`src/rtl/pagerank_sched.sv`:
```
// pagerank_sched: iteration scheduler for a PageRank datapath.
// Initialises all page values, sweeps update requests across every page,
// tracks the largest per-page change of the sweep and repeats until the
// change falls to eps or the iteration limit is reached.
module pagerank_sched #(
  parameter  int N      = 16,
  parameter  int WIDTH  = 16,
  parameter  int ITER_W = 8,
  localparam int PW     = $clog2(N)
) (
  input  logic              i_clk,
  input  logic              i_reset,
  input  logic              i_start,
  input  logic              i_abort,
  input  logic [ITER_W-1:0] i_max_iter,
  input  logic [WIDTH-1:0]  i_eps,
  output logic              o_init_req,
  output logic              o_upd_valid,
  output logic [PW-1:0]     o_upd_page,
  input  logic              i_upd_ready,
  input  logic              i_res_valid,
  input  logic [WIDTH-1:0]  i_res_old,
  input  logic [WIDTH-1:0]  i_res_new,
  output logic              o_busy,
  output logic              o_done,
  output logic              o_converged,
  output logic [ITER_W-1:0] o_iter_count
);

  // Result counter needs one extra bit so it can hold the value N.
  localparam int CW = PW + 1;
  localparam logic [PW-1:0]     LAST_PAGE = PW'(N - 1);
  localparam logic [CW-1:0]     N_CNT     = CW'(N);
  localparam logic [ITER_W-1:0] ITER_MAX  = {ITER_W{1'b1}};

  typedef enum logic [2:0] {
    S_IDLE  = 3'd0,
    S_INIT  = 3'd1,
    S_ISSUE = 3'd2,
    S_DRAIN = 3'd3,
    S_CHECK = 3'd4,
    S_DONE  = 3'd5
  } state_t;

  state_t            r_state;
  state_t            w_state_nxt;
  logic [PW-1:0]     r_page;
  logic [CW-1:0]     r_res_cnt;
  logic [WIDTH-1:0]  r_max_delta;
  logic [ITER_W-1:0] r_iter;
  logic              r_conv;
  logic [ITER_W-1:0] r_max_iter;
  logic [WIDTH-1:0]  r_eps;

  logic              w_start_acc;
  logic              w_abort_acc;
  logic              w_hs;
  logic              w_res_count;
  logic [CW-1:0]     w_res_cnt_nxt;
  logic [WIDTH-1:0]  w_delta;
  logic [ITER_W-1:0] w_iter_inc;
  logic              w_conv_now;
  logic              w_last_iter;
  logic              w_restart;

  // Unsigned magnitude of the difference; never wraps.
  function automatic logic [WIDTH-1:0] abs_diff(input logic [WIDTH-1:0] a,
                                                input logic [WIDTH-1:0] b);
    logic [WIDTH-1:0] d;
    if (a >= b) begin
      d = a - b;
    end else begin
      d = b - a;
    end
    return d;
  endfunction

  assign w_start_acc = (r_state == S_IDLE) && i_start;
  assign w_abort_acc = i_abort && ((r_state == S_INIT) || (r_state == S_ISSUE) ||
                                   (r_state == S_DRAIN) || (r_state == S_CHECK));
  assign w_hs        = (r_state == S_ISSUE) && i_upd_ready;
  assign w_res_count = i_res_valid && ((r_state == S_ISSUE) || (r_state == S_DRAIN));
  // The counter clamps at N so stray extra strobes cannot overflow it.
  assign w_res_cnt_nxt = (w_res_count && (r_res_cnt != N_CNT)) ? (r_res_cnt + CW'(1)) : r_res_cnt;
  assign w_delta     = abs_diff(i_res_new, i_res_old);
  assign w_iter_inc  = (r_iter == ITER_MAX) ? r_iter : (r_iter + ITER_W'(1));
  assign w_conv_now  = (r_max_delta <= r_eps);
  assign w_last_iter = (({1'b0, r_iter} + (ITER_W + 1)'(1)) == {1'b0, r_max_iter});
  assign w_restart   = (r_state == S_CHECK) && !i_abort && !w_conv_now && !w_last_iter;

  // State register.
  always_ff @(posedge i_clk) begin
    if (i_reset) begin
      r_state <= S_IDLE;
    end else begin
      r_state <= w_state_nxt;
    end
  end

  // Next-state decode; abort takes priority in every abortable state.
  always_comb begin
    w_state_nxt = r_state;
    case (r_state)
      S_IDLE: begin
        if (i_start) begin
          w_state_nxt = S_INIT;
        end else begin
          w_state_nxt = S_IDLE;
        end
      end
      S_INIT: begin
        if (i_abort) begin
          w_state_nxt = S_DONE;
        end else begin
          w_state_nxt = S_ISSUE;
        end
      end
      S_ISSUE: begin
        if (i_abort) begin
          w_state_nxt = S_DONE;
        end else if (w_hs && (r_page == LAST_PAGE)) begin
          if (w_res_cnt_nxt == N_CNT) begin
            w_state_nxt = S_CHECK;
          end else begin
            w_state_nxt = S_DRAIN;
          end
        end else begin
          w_state_nxt = S_ISSUE;
        end
      end
      S_DRAIN: begin
        if (i_abort) begin
          w_state_nxt = S_DONE;
        end else if (w_res_cnt_nxt == N_CNT) begin
          w_state_nxt = S_CHECK;
        end else begin
          w_state_nxt = S_DRAIN;
        end
      end
      S_CHECK: begin
        if (i_abort || w_conv_now || w_last_iter) begin
          w_state_nxt = S_DONE;
        end else begin
          w_state_nxt = S_ISSUE;
        end
      end
      S_DONE: begin
        w_state_nxt = S_IDLE;
      end
      default: begin
        w_state_nxt = S_IDLE;
      end
    endcase
  end

  // Moore output decode from the registered state.
  always_comb begin
    o_init_req  = 1'b0;
    o_upd_valid = 1'b0;
    o_busy      = 1'b1;
    o_done      = 1'b0;
    case (r_state)
      S_IDLE:  o_busy      = 1'b0;
      S_INIT:  o_init_req  = 1'b1;
      S_ISSUE: o_upd_valid = 1'b1;
      S_DRAIN: o_busy      = 1'b1;
      S_CHECK: o_busy      = 1'b1;
      S_DONE:  o_done      = 1'b1;
      default: o_busy      = 1'b0;
    endcase
  end

  assign o_upd_page   = r_page;
  assign o_converged  = r_conv;
  assign o_iter_count = r_iter;

  // Run configuration latched on an accepted start.
  always_ff @(posedge i_clk) begin
    if (i_reset) begin
      r_max_iter <= '0;
      r_eps      <= '0;
    end else if (w_start_acc) begin
      r_max_iter <= (i_max_iter == '0) ? ITER_W'(1) : i_max_iter;
      r_eps      <= i_eps;
    end else begin
      r_max_iter <= r_max_iter;
      r_eps      <= r_eps;
    end
  end

  // Page issue pointer; advances on each accepted update request.
  always_ff @(posedge i_clk) begin
    if (i_reset || w_start_acc || w_restart) begin
      r_page <= '0;
    end else if (w_hs) begin
      r_page <= r_page + PW'(1);
    end else begin
      r_page <= r_page;
    end
  end

  // Result counter and running maximum change of the current sweep.
  always_ff @(posedge i_clk) begin
    if (i_reset || w_start_acc || w_restart) begin
      r_res_cnt   <= '0;
      r_max_delta <= '0;
    end else begin
      r_res_cnt <= w_res_cnt_nxt;
      if (w_res_count && (w_delta > r_max_delta)) begin
        r_max_delta <= w_delta;
      end else begin
        r_max_delta <= r_max_delta;
      end
    end
  end

  // Iteration count and convergence flag reported to the host.
  always_ff @(posedge i_clk) begin
    if (i_reset || w_start_acc) begin
      r_iter <= '0;
      r_conv <= 1'b0;
    end else if (w_abort_acc) begin
      r_iter <= r_iter;
      r_conv <= 1'b0;
    end else if (r_state == S_CHECK) begin
      r_iter <= w_iter_inc;
      r_conv <= w_conv_now;
    end else begin
      r_iter <= r_iter;
      r_conv <= r_conv;
    end
  end

endmodule

```
`config.mk`:
```
export PLATFORM = asap7
export DESIGN_NAME = pagerank_sched
export DESIGN_NICKNAME = d
export VERILOG_FILES = /design/src/rtl/pagerank_sched.sv
export SDC_FILE = /design/constraint.sdc
export NUM_CORES = 1
export LEC_CHECK = 0
export ABC_CLOCK_PERIOD_IN_PS = 360
export BUFFER_PORTS_ARGS = -buffer_cell BUFx2_ASAP7_75t_R
export CAP_MARGIN = 40
export CORE_MARGIN = 1
export CORE_UTILIZATION = 45
export CORNER = BC
export CTS_BUF_LIST = BUFx4_ASAP7_75t_R
export DETAILED_ROUTE_END_ITERATION = 10
export PLACE_DENSITY = 0.68
export SYNTH_ARGS = -nofsm -noshare
export SYNTH_HDL_FRONTEND = slang
export SYNTH_SLANG_ARGS = --single-unit
export TNS_END_PERCENT = 10
```
`constraint.sdc`:
```
# times in ps, capacitances in fF
create_clock -name i_clk -period 360 [get_ports i_clk]
set_input_delay 18 -clock i_clk [delete_from_list [all_inputs] [get_ports i_clk]]
set_output_delay 18 -clock i_clk [all_outputs]
set_load 2 [all_outputs]
```
==> out/metrics.yaml, run 1 <==
rows: 52
min_path_type: "input pin to flip-flop"
final_hold_viol_count: 0
dp_hpwl_um: 1530
start_util_pct: 45.6
grt_setup_unrepaired: "false"
drt-total-wl_um: 1830
path_cells: "BUFx2 > INVx8 > AND2x4 > FAx1 > MAJx2 > OA211x2 > OA21x2 > OR3x2 > BUFx6f > OA211x2 > AO32x1 > OR3x1 > AND5x1 > OA21x2 > OA21x2 > BUFx3 > OAI21x1 > BUFx6f > AO22x2"
arrival_ps: 392
postCtsResizedCells: 0
netlist_instances: 753
crit_path_start_kind: "input pin"
nNetsFinal: 1028
worstSetupPathType: "input pin to flip-flop"
synth_area_um2: 90.5
ys_seq_area_share_pct: 19.6
status: "finished, final reports clean"
grt_pass1_vias: 6990
p_leak_nw: 76.6
wl_per_cell_um: 1.70
drcViolationCount: 0
finClkSkew_ps: 3.35
p_total_w: 0.00105
reg2regPathDepth: 13
cp-end-kind: "flip-flop"
place_ws_ps: -50.0
grt.total_usage_pct: 8.50
synth_cell_types: 43
path_common_cell: "OA21x2"
htree_num_levels: 3
post_dp_cell_area_um2: 108
clkTransAtPathRegs_ps: 15
die_y_um: 16.2
grt_overflow: 0
crit_cells: 19
cts_tree: "done"
cp_num_buf_inv: 5
ant_nets: 0
fin_crit_sh_pct: 98.6
crit_family: "compound AO/OA/AOI/OAI gates"
die-area_um2: 262
dp_cells: 1027
ys_warn_count: 1
final_area_um2: 112
grt_use_m4_pct: 1.90
die_x_um: 16.2
cts_sinks: 61
fill_cells: 1087
slew_viol_final: 0
drv_cap: 0
io_pins: 79
cp_max_fo: 16
syn_nets: 817
diodes: 0
fmax_mhz: 2820
avgSynthCellArea_um2: 0.120
core_um2: 199
firstDrtPassIters: 4
insertion_delay_ps: 46
min_period_ps: 355
setup_viol: 0
place.gp.congestion: 0.560
instances_no_fill: 1072
slew_headroom_pct: 65.5
synthToLayoutAreaGrowth_pct: 23.5
cellPowerDensity_mw_per_mm2: 9380
clockRootBuffer: "BUFx4"
drtIter0Drc: 218
m2_usage_pct: 19.9
worst_slew_pin_slew_ps: 110
grt_pass1_wl_um: 3040
ys_ff_latch: 61
port_buffers: 78
cp.required_ps: 397
post-route-worst-setup-slack_ps: 5.05
numCtsBuffers: 9
vias_per_cell: 6.93
busiest_layer: "M2"
peakVddDrop_v: 0.00299
clk_path_buf_depth: 2
vias: 7424
drive_above_1_share_pct: 53.2
use_m3_pct: 17.7
max_stage_delay_ps: 33
cp_slowest_cell: "OR3x2"
hold_depth: 3
hold_slack_ps: 3.69
grt_start_max_net_pins: 25
cell usage after synthesis, drive strengths merged:
library cell | n | area share, %
INV | 86 | 4.2
DFFHQN | 61 | 20
NAND2 | 54 | 5.2
XNOR2 | 51 | 9.1
AND2 | 50 | 4.8
OA211 | 44 | 5.7
AO21 | 39 | 3.8
BUF | 35 | 3.3
NOR2 | 33 | 3.2
MAJ | 31 | 4.5
AND3 | 30 | 2.9
OR2 | 28 | 2.7
OR3 | 25 | 2.4
AO22 | 24 | 3.7
AND4 | 19 | 2.1
OA21 | 19 | 2.1
OAI21 | 18 | 2.3
OR4 | 14 | 1.6
AO221 | 13 | 2.1
XOR2 | 10 | 1.8
AO31 | 8 | 2.1
AOI211 | 8 | 1.5
AO32 | 7 | 0.90
AOI21 | 7 | 0.90
OA31 | 7 | 1.7
AND5 | 6 | 0.77
AO211 | 4 | 1.0
AOI22 | 4 | 0.64
NAND3 | 4 | 0.71
AOI221 | 3 | 0.68
FA | 2 | 0.45
OA222 | 2 | 0.39
OA22 | 2 | 0.32
OR5 | 2 | 0.26
AO222 | 1 | 0.19
NOR3 | 1 | 0.18
OAI22 | 1 | 0.16
stage by stage:
step           utilization, %  setup TNS [ps]
6_report                 56.3               0
5_1_grt                  56.3               0
4_1_cts                  56.1               0
3_5_place_dp             54.4            -784
3_3_place_gp             54.4            -708
2_1_floorplan               -            -325
placed cells by master (no fill, tap or decap), types with 5 or more instances in the layout:
cell type	instances
BUFx3	120
AND4x1	19
MAJx2	31
BUFx4	11
NAND2x1	54
XNOR2x2	46
AO22x1	13
OR2x2	28
AO32x1	7
AND2x2	49
AND3x1	30
AO31x2	8
OA211x2	45
OA21x2	19
AND5x1	6
BUFx2	104
OAI21x1	18
DFFHQNx1	61
OA31x2	7
AO21x1	39
OR3x1	24
AO221x1	13
OR4x1	14
AO22x2	11
INVx1	85
XOR2x2	10
AOI211x1	8
BUFx6f	10
XNOR2x1	5
AOI21x1	7
NOR2x1	33
cell families after synthesis:
logic type,count (synthesis),synth area share (%)
AOI/OAI and AO/OA,211,30.2
buffers and inverters,121,7.44
DFF,61,19.6
and+or+nand+nor,266,26.9
xor gates and xnor gates,61,10.9
adders and majority gates,33,4.94
layer usage:
metal / vias up / wire [µm]
M4: 37 / 145
M6: 0 / 0
M2: 3990 / 753
M5: 0 / 29
M1: 3102 / -
M3: 295 / 899
M7: - / 0
layout make-up:
type | instances | area, µm² | area share (%)
timing repair buffer | 234 | 19.5 | 17.5
tap | 104 | 3.03 | 2.71
clock inverter | 4 | 0.233 | 0.209
inverter | 86 | 3.86 | 3.46
clock buffer | 11 | 1.12 | 1.00
sequential | 61 | 17.8 | 15.9
multi-input combinational | 572 | 66.2 | 59.2
state kept, by name, summed over array words and instances (netlist names):
signal        flops
r_max_delta      16
o_upd_page        4
o_converged       1
r_eps            16
o_iter_count      8
r_max_iter        8
r_res_cnt         5
r_state           3
repair_timing:
item / CTS / global route
endpoints found under the hold margin: 25 / 0
setup endpoints to repair: 0 / 16
hold buffers: 26 / 0
setup buffers: 0 / 3
worst register-to-register path: cells and delay by family (launching register included):
family          cells  stage delay (ps)
fa+ha+maj           4               82
compound gates      5              120
flops               1               50
simple gates        3               48
xor+xnor            1               25
path summary, 6_finish.rpt:
kind	endpoint	from	slack, ps
worst max-delay path	r_max_delta[15]$_SDFFE_PP0P_	i_res_new[0]	5
worst min-delay path	r_eps[1]$_SDFFE_PP0P_	i_eps[1]	4
worst max register to register	r_max_delta[15]$_SDFFE_PP0P_	r_max_delta[10]$_SDFFE_PP0P_	33
worst min register to register	o_upd_page[2]$_SDFFE_PP0P_	o_upd_page[2]$_SDFFE_PP0P_	48
where the power goes:
part	total (W)	internal, W	switching [W]
sequential	0.000323	0.000296	0.0000266
combinational	0.000560	0.000315	0.000244
clock	0.000166	0.0000760	0.0000905
(Power assumes the default switching activity.)
==> run 2, diff against run 1 <==
--- a/config.mk
+++ b/config.mk
@@ -5,6 +5,7 @@
 export SDC_FILE = /design/constraint.sdc
 export NUM_CORES = 1
 export LEC_CHECK = 0
+export ABC_AREA = 1
 export ABC_CLOCK_PERIOD_IN_PS = 360
 export BUFFER_PORTS_ARGS = -buffer_cell BUFx2_ASAP7_75t_R
 export CAP_MARGIN = 40
==> out/metrics.yaml, run 2 <==
status: "finished, final reports clean"
port_buffers: 78
final_cell_mix: "INVx1 (158), BUFx2 (111), NAND2x1 (108)"
grt_pass1_vias: 7157
holdCritStartpoint: "i_max_iter[2]"
arrival_ps: 365
peakVddDrop_v: 0.00495
instances_no_fill: 1183
ant_nets: 0
drcViolationCount: 0
netlist_instances: 923
rows: 55
fill_cells: 1290
worst_slew_pin_slew_ps: 98.9
layout_commonest_cell: "INVx1"
multi_input_area_um2: 75.6
fin_crit_sh_pct: 90.7
drv_cap: 0
post-route-worst-setup-slack_ps: 33.4
grt_overflow: 0
p_seq_share_pct: 28.2
cellPowerDensity_mw_per_mm2: 11200
yosys.cell_count.top_type: "INVx1"
drt-total-wl_um: 1890
p_leak_nw: 75.2
wl_m3_um: 942
seq_area_um2: 17.8
syn_nets: 987
synth.top_cell.area_share_pct: 17.2
cp-end-kind: "flip-flop"
grt_setup_unrepaired: "false"
clk_path_buf_depth: 2
synth_cell_types: 40
crit_path_start_kind: "flip-flop"
dp_cells: 1134
slew_headroom_pct: 69.1
core_um2: 225
slew_viol_final: 0
postLayoutCoreUtil_pct: 52.6
io_pins: 79
synthToLayoutAreaGrowth_pct: 14.2
insertion_delay_ps: 48
dp_hpwl_um: 1670
die_x_um: 17.2
cp.required_ps: 399
hold_slack_ps: 0.991
p_total_w: 0.00132
clkTransAtPathRegs_ps: 20
numCtsBuffers: 9
cts_setup_buffers: 0
p_sw_w: 0.000582
grt_start_max_net_pins: 39
netlist_top_cells_area: "DFFHQNx1 (17%), OAI21x1 (11%), NAND2x1 (9.2%)"
cp_max_fo: 16
combPwrFrac_pct: 58.0
drtIter0Drc: 92
fmax_mhz: 3060
worstSetupPathType: "flip-flop to flip-flop"
r2r-start: "o_iter_count[0]$_SDFFE_PP0P_"
place_ws_ps: -0.566
die-area_um2: 294
drive_above_1_share_pct: 33.6
switching_share_pct: 44.1
synth_common_cells: "INVx1 (161), NAND2x1 (109), NOR2x1 (100)"
final_hold_viol_count: 0
reg.largest.list: "r_eps x16, r_max_delta x16"
grt_pass1_wl_um: 3220
p_int_w: 0.000738
wl_m2_um: 796
cts_tree: "done"
min_period_ps: 327
vias: 7503
synthArstFlopShare_pct: 0
m4_length_um: 112
htree_num_levels: 3
start_util_pct: 46.0
die_y_um: 17.2
ys_warn_count: 1
nNetsFinal: 1132
setup_viol: 0
place.gp.congestion: 0.544
wl_per_cell_um: 1.60
synth_top_area_cell: "DFFHQNx1"
critPathLaunch: "o_iter_count[0]$_SDFFE_PP0P_"
clockPowerShare_pct: 13.8
ys_ff_latch: 61
ys_seq_area_share_pct: 17.2
finClkSkew_ps: 4.41
synth_area_um2: 103
clockRootBuffer: "BUFx4"
avgSynthCellArea_um2: 0.112
grt.total_usage_pct: 8.04
cts_sinks: 61
firstDrtPassIters: 4
synth-main-ff-cell: "DFFHQNx1"
diodes: 0
min_path_type: "input pin to flip-flop"
vias_per_cell: 6.34
==> run 2: cell count changes after synthesis, moves of 20 or more <==
cell,delta
OR3x1,-22
INVx1,+75
OR2x2,-26
NOR2x1,+67
NAND2x1,+55
AOI21x1,+70
OAI21x1,+80
AND2x2,-32
XNOR2x2,-32
NOR2x2,+25
MAJx2,-20
==> run 2: logic make-up (layout without fill, tap and decap cells) <==
family	count (synthesis)	after routing	synth area share, %
flops	61	61	17.2
compound gates	269	269	29.4
xor+xnor	50	50	7.86
buf+inv	186	336	9.75
simple gates	344	344	34.0
fa+ha+maj	13	13	1.79
==> run 2: what timing repair did <==
action | CTS | global route
hold buffers | 32 | 1
resized for setup | 0 | 0
hold endpoints to repair | 27 | 1
==> run 2: final timing paths <==
path                                        to  slack [ps]  depth (start not counted)
setup / recovery  r_max_delta[14]$_SDFFE_PP0P_          33                         13
hold / removal      r_max_iter[2]$_SDFFE_PP0P_           1                          3
setup reg to reg  r_max_delta[14]$_SDFFE_PP0P_          33                         13
hold reg to reg   o_iter_count[3]$_SDFFE_PP0P_          54                          2
==> run 2: cell type report <==
class / instances / area share (%)
multi-input combinational: 676 / 64.1
sequential: 61 / 15.1
clock inverter: 7 / 0.519
clock buffer: 9 / 0.778
tap: 110 / 2.72
timing repair buffer: 151 / 10.2
inverter: 169 / 6.65
==> run 2: stage by stage <==
stage / instance area [µm²] / TNS [ps]
4_1_cts: 118 / 0
3_5_place_dp: 114 / -0.905
5_1_grt: 118 / 0
6_report: 118 / 0
2_1_floorplan: 104 / 0
3_3_place_gp: 114 / 0
==> run 2: critical path, cell delays in order (launching register included) <==
cell	delay (ps)
DFFHQNx1	54
NOR2x1	17
AND3x1	25
NAND2x1	14
OR4x1	37
NAND2x1	14
XNOR2x2	22
AND3x1	18
AOI21x1	10
NAND2x1	25
AND2x2	26
BUFx6f	23
OAI21x1	17
NOR2x2	8
==> run 2: routing by layer <==
layer / part of all wire (%) / vias to the layer above / global-route usage, %
M5: 1.9 / 0 / 1.56
M1: - / 3259 / -
M7: 0 / - / 0
M6: 0 / 0 / 0
M4: 5.9 / 37 / 1.85
M3: 50 / 216 / 16.3
M2: 42 / 3991 / 19.2
==> run 2: power groups by stage <==
stage,combinational [W],clock (W),sequential (W)
after floorplan,0.000663,0,0.000376
after global placement,0.000753,0,0.000382
after detailed placement,0.000758,0,0.000382
after CTS,0.000769,0.000183,0.000373
after global routing,0.000803,0.000190,0.000376
final,0.000766,0.000182,0.000372
==> run 3, diff against run 2 <==
--- a/config.mk
+++ b/config.mk
@@ -15,6 +15,7 @@
 export CTS_BUF_LIST = BUFx4_ASAP7_75t_R
 export DETAILED_ROUTE_END_ITERATION = 10
 export PLACE_DENSITY = 0.68
+export RECOVER_POWER = 100
 export SYNTH_ARGS = -nofsm -noshare
 export SYNTH_HDL_FRONTEND = slang
 export SYNTH_SLANG_ARGS = --single-unit
==> out/metrics.yaml, run 3 (synthesis gave the netlist of run 2 again) <==
dp_cells: 1134
fin_crit_sh_pct: 90.7
die-area_um2: 294
htree_num_levels: 3
finClkSkew_ps: 4.41
final_cell_mix: "INVx1 (158), BUFx2 (112), NAND2x1 (108)"
status: "finished, final reports clean"
postCtsResizedCells: 0
clockPowerShare_pct: 13.8
min_path_type: "input pin to flip-flop"
synthToLayoutAreaGrowth_pct: 14.2
worst_slew_pin_slew_ps: 132
grt_start_max_net_pins: 39
slew_viol_final: 0
cp.required_ps: 399
combPwrFrac_pct: 58.1
cp_max_fo: 16
arrival_ps: 365
instances_no_fill: 1183
reg.largest.list: "r_eps x16, r_max_delta x16"
min_period_ps: 327
clkTransAtPathRegs_ps: 20
die_y_um: 17.2
start_util_pct: 46.0
clk_path_buf_depth: 2
p_seq_share_pct: 28.2
grt.total_usage_pct: 8.04
wl_per_cell_um: 1.60
firstDrtPassIters: 4
vias_per_cell: 6.34
grt_overflow: 0
peakVddDrop_v: 0.00495
ant_nets: 0
slew_headroom_pct: 58.9
insertion_delay_ps: 48
cts_setup_buffers: 0
postLayoutCoreUtil_pct: 52.6
drtIter0Drc: 94
dp_hpwl_um: 1670
worstSetupPathType: "flip-flop to flip-flop"
place.gp.congestion: 0.544
numCtsBuffers: 9
cellPowerDensity_mw_per_mm2: 11200
post_dp_cell_area_um2: 114
rows: 55
layout_commonest_cell: "INVx1"
cts_tree: "done"
p_int_w: 0.000739
cp-end-kind: "flip-flop"
grt_setup_unrepaired: "false"
grt_pass1_wl_um: 3220
switching_share_pct: 44.1
die_x_um: 17.2
p_sw_w: 0.000582
core_um2: 225
diodes: 0
p_total_w: 0.00132
drt-total-wl_um: 1890
final_area_um2: 118
port_buffers: 78
postCtsHoldBufs: 32
drv_cap: 0
drcViolationCount: 0
wl_m2_um: 796
nNetsFinal: 1132
p_leak_nw: 75.2
crit_path_start_kind: "flip-flop"
vias: 7503
setup_viol: 0
io_pins: 79
cts_sinks: 61
grt_pass1_vias: 7157
m4_length_um: 112
final_hold_viol_count: 0
drive_above_1_share_pct: 33.6
wl_m3_um: 942
fmax_mhz: 3060
clockRootBuffer: "BUFx4"
==> run 3: cell type report <==
cell class	instances	area [µm²]
clock buffer	9	0.919
clock inverter	7	0.612
fill	1291	107
inverter	169	7.84
multi-input combinational	676	75.6
sequential	61	17.8
tap	110	3.21
timing repair buffer	151	12.0
==> run 3: power by group through the flow <==
stage	registers, W	logic, W	clock network (W)
floorplan	0.000376	0.000663	0
global placement	0.000382	0.000753	0
detailed placement	0.000382	0.000758	0
CTS	0.000373	0.000769	0.000183
global route	0.000376	0.000804	0.000190
finish	0.000372	0.000768	0.000182
==> run 3: path summary, 6_finish.rpt <==
| path | end | slack (ps) | from | depth (start not counted) |
|---|---|---|---|---|
| min | r_max_iter[2]$_SDFFE_PP0P_ | 1 | i_max_iter[2] | 3 |
| min reg2reg | o_iter_count[3]$_SDFFE_PP0P_ | 54 | o_iter_count[3]$_SDFFE_PP0P_ | 2 |
| max | r_max_delta[14]$_SDFFE_PP0P_ | 33 | o_iter_count[0]$_SDFFE_PP0P_ | 13 |
| max reg2reg | r_max_delta[14]$_SDFFE_PP0P_ | 33 | o_iter_count[0]$_SDFFE_PP0P_ | 13 |
==> run 3: worst max-delay path: stages, from the launching register on <==
cell and delay, ps:
DFFHQNx1 54, NOR2x1 17, AND3x1 25, NAND2x1 14
OR4x1 37, NAND2x1 14, XNOR2x2 22, AND3x1 18
AOI21x1 10, NAND2x1 25, AND2x2 26, BUFx6f 23
OAI21x1 17, NOR2x2 8
==> run 3: metal layers <==
layer  global-route usage, %  up-vias  share of wire [%]
M7                         0        -                  0
M6                         0        0                  0
M5                      1.56        0                1.9
M4                      1.85       37                5.9
M3                      16.3      216                 50
M2                      19.2     3991                 42
M1                         -     3259                  -
==> run 3: per-stage QoR <==
step / hold slack, ps / setup slack, ps / setup TNS, ps
finish: 0.991 / 33.4 / 0
global route: 0.366 / 21.7 / 0
CTS: 1.17 / 37.0 / 0
detailed placement: 32.2 / -0.566 / -0.905
global placement: 31.9 / 2.07 / 0
floorplan: 12.7 / 0.271 / 0
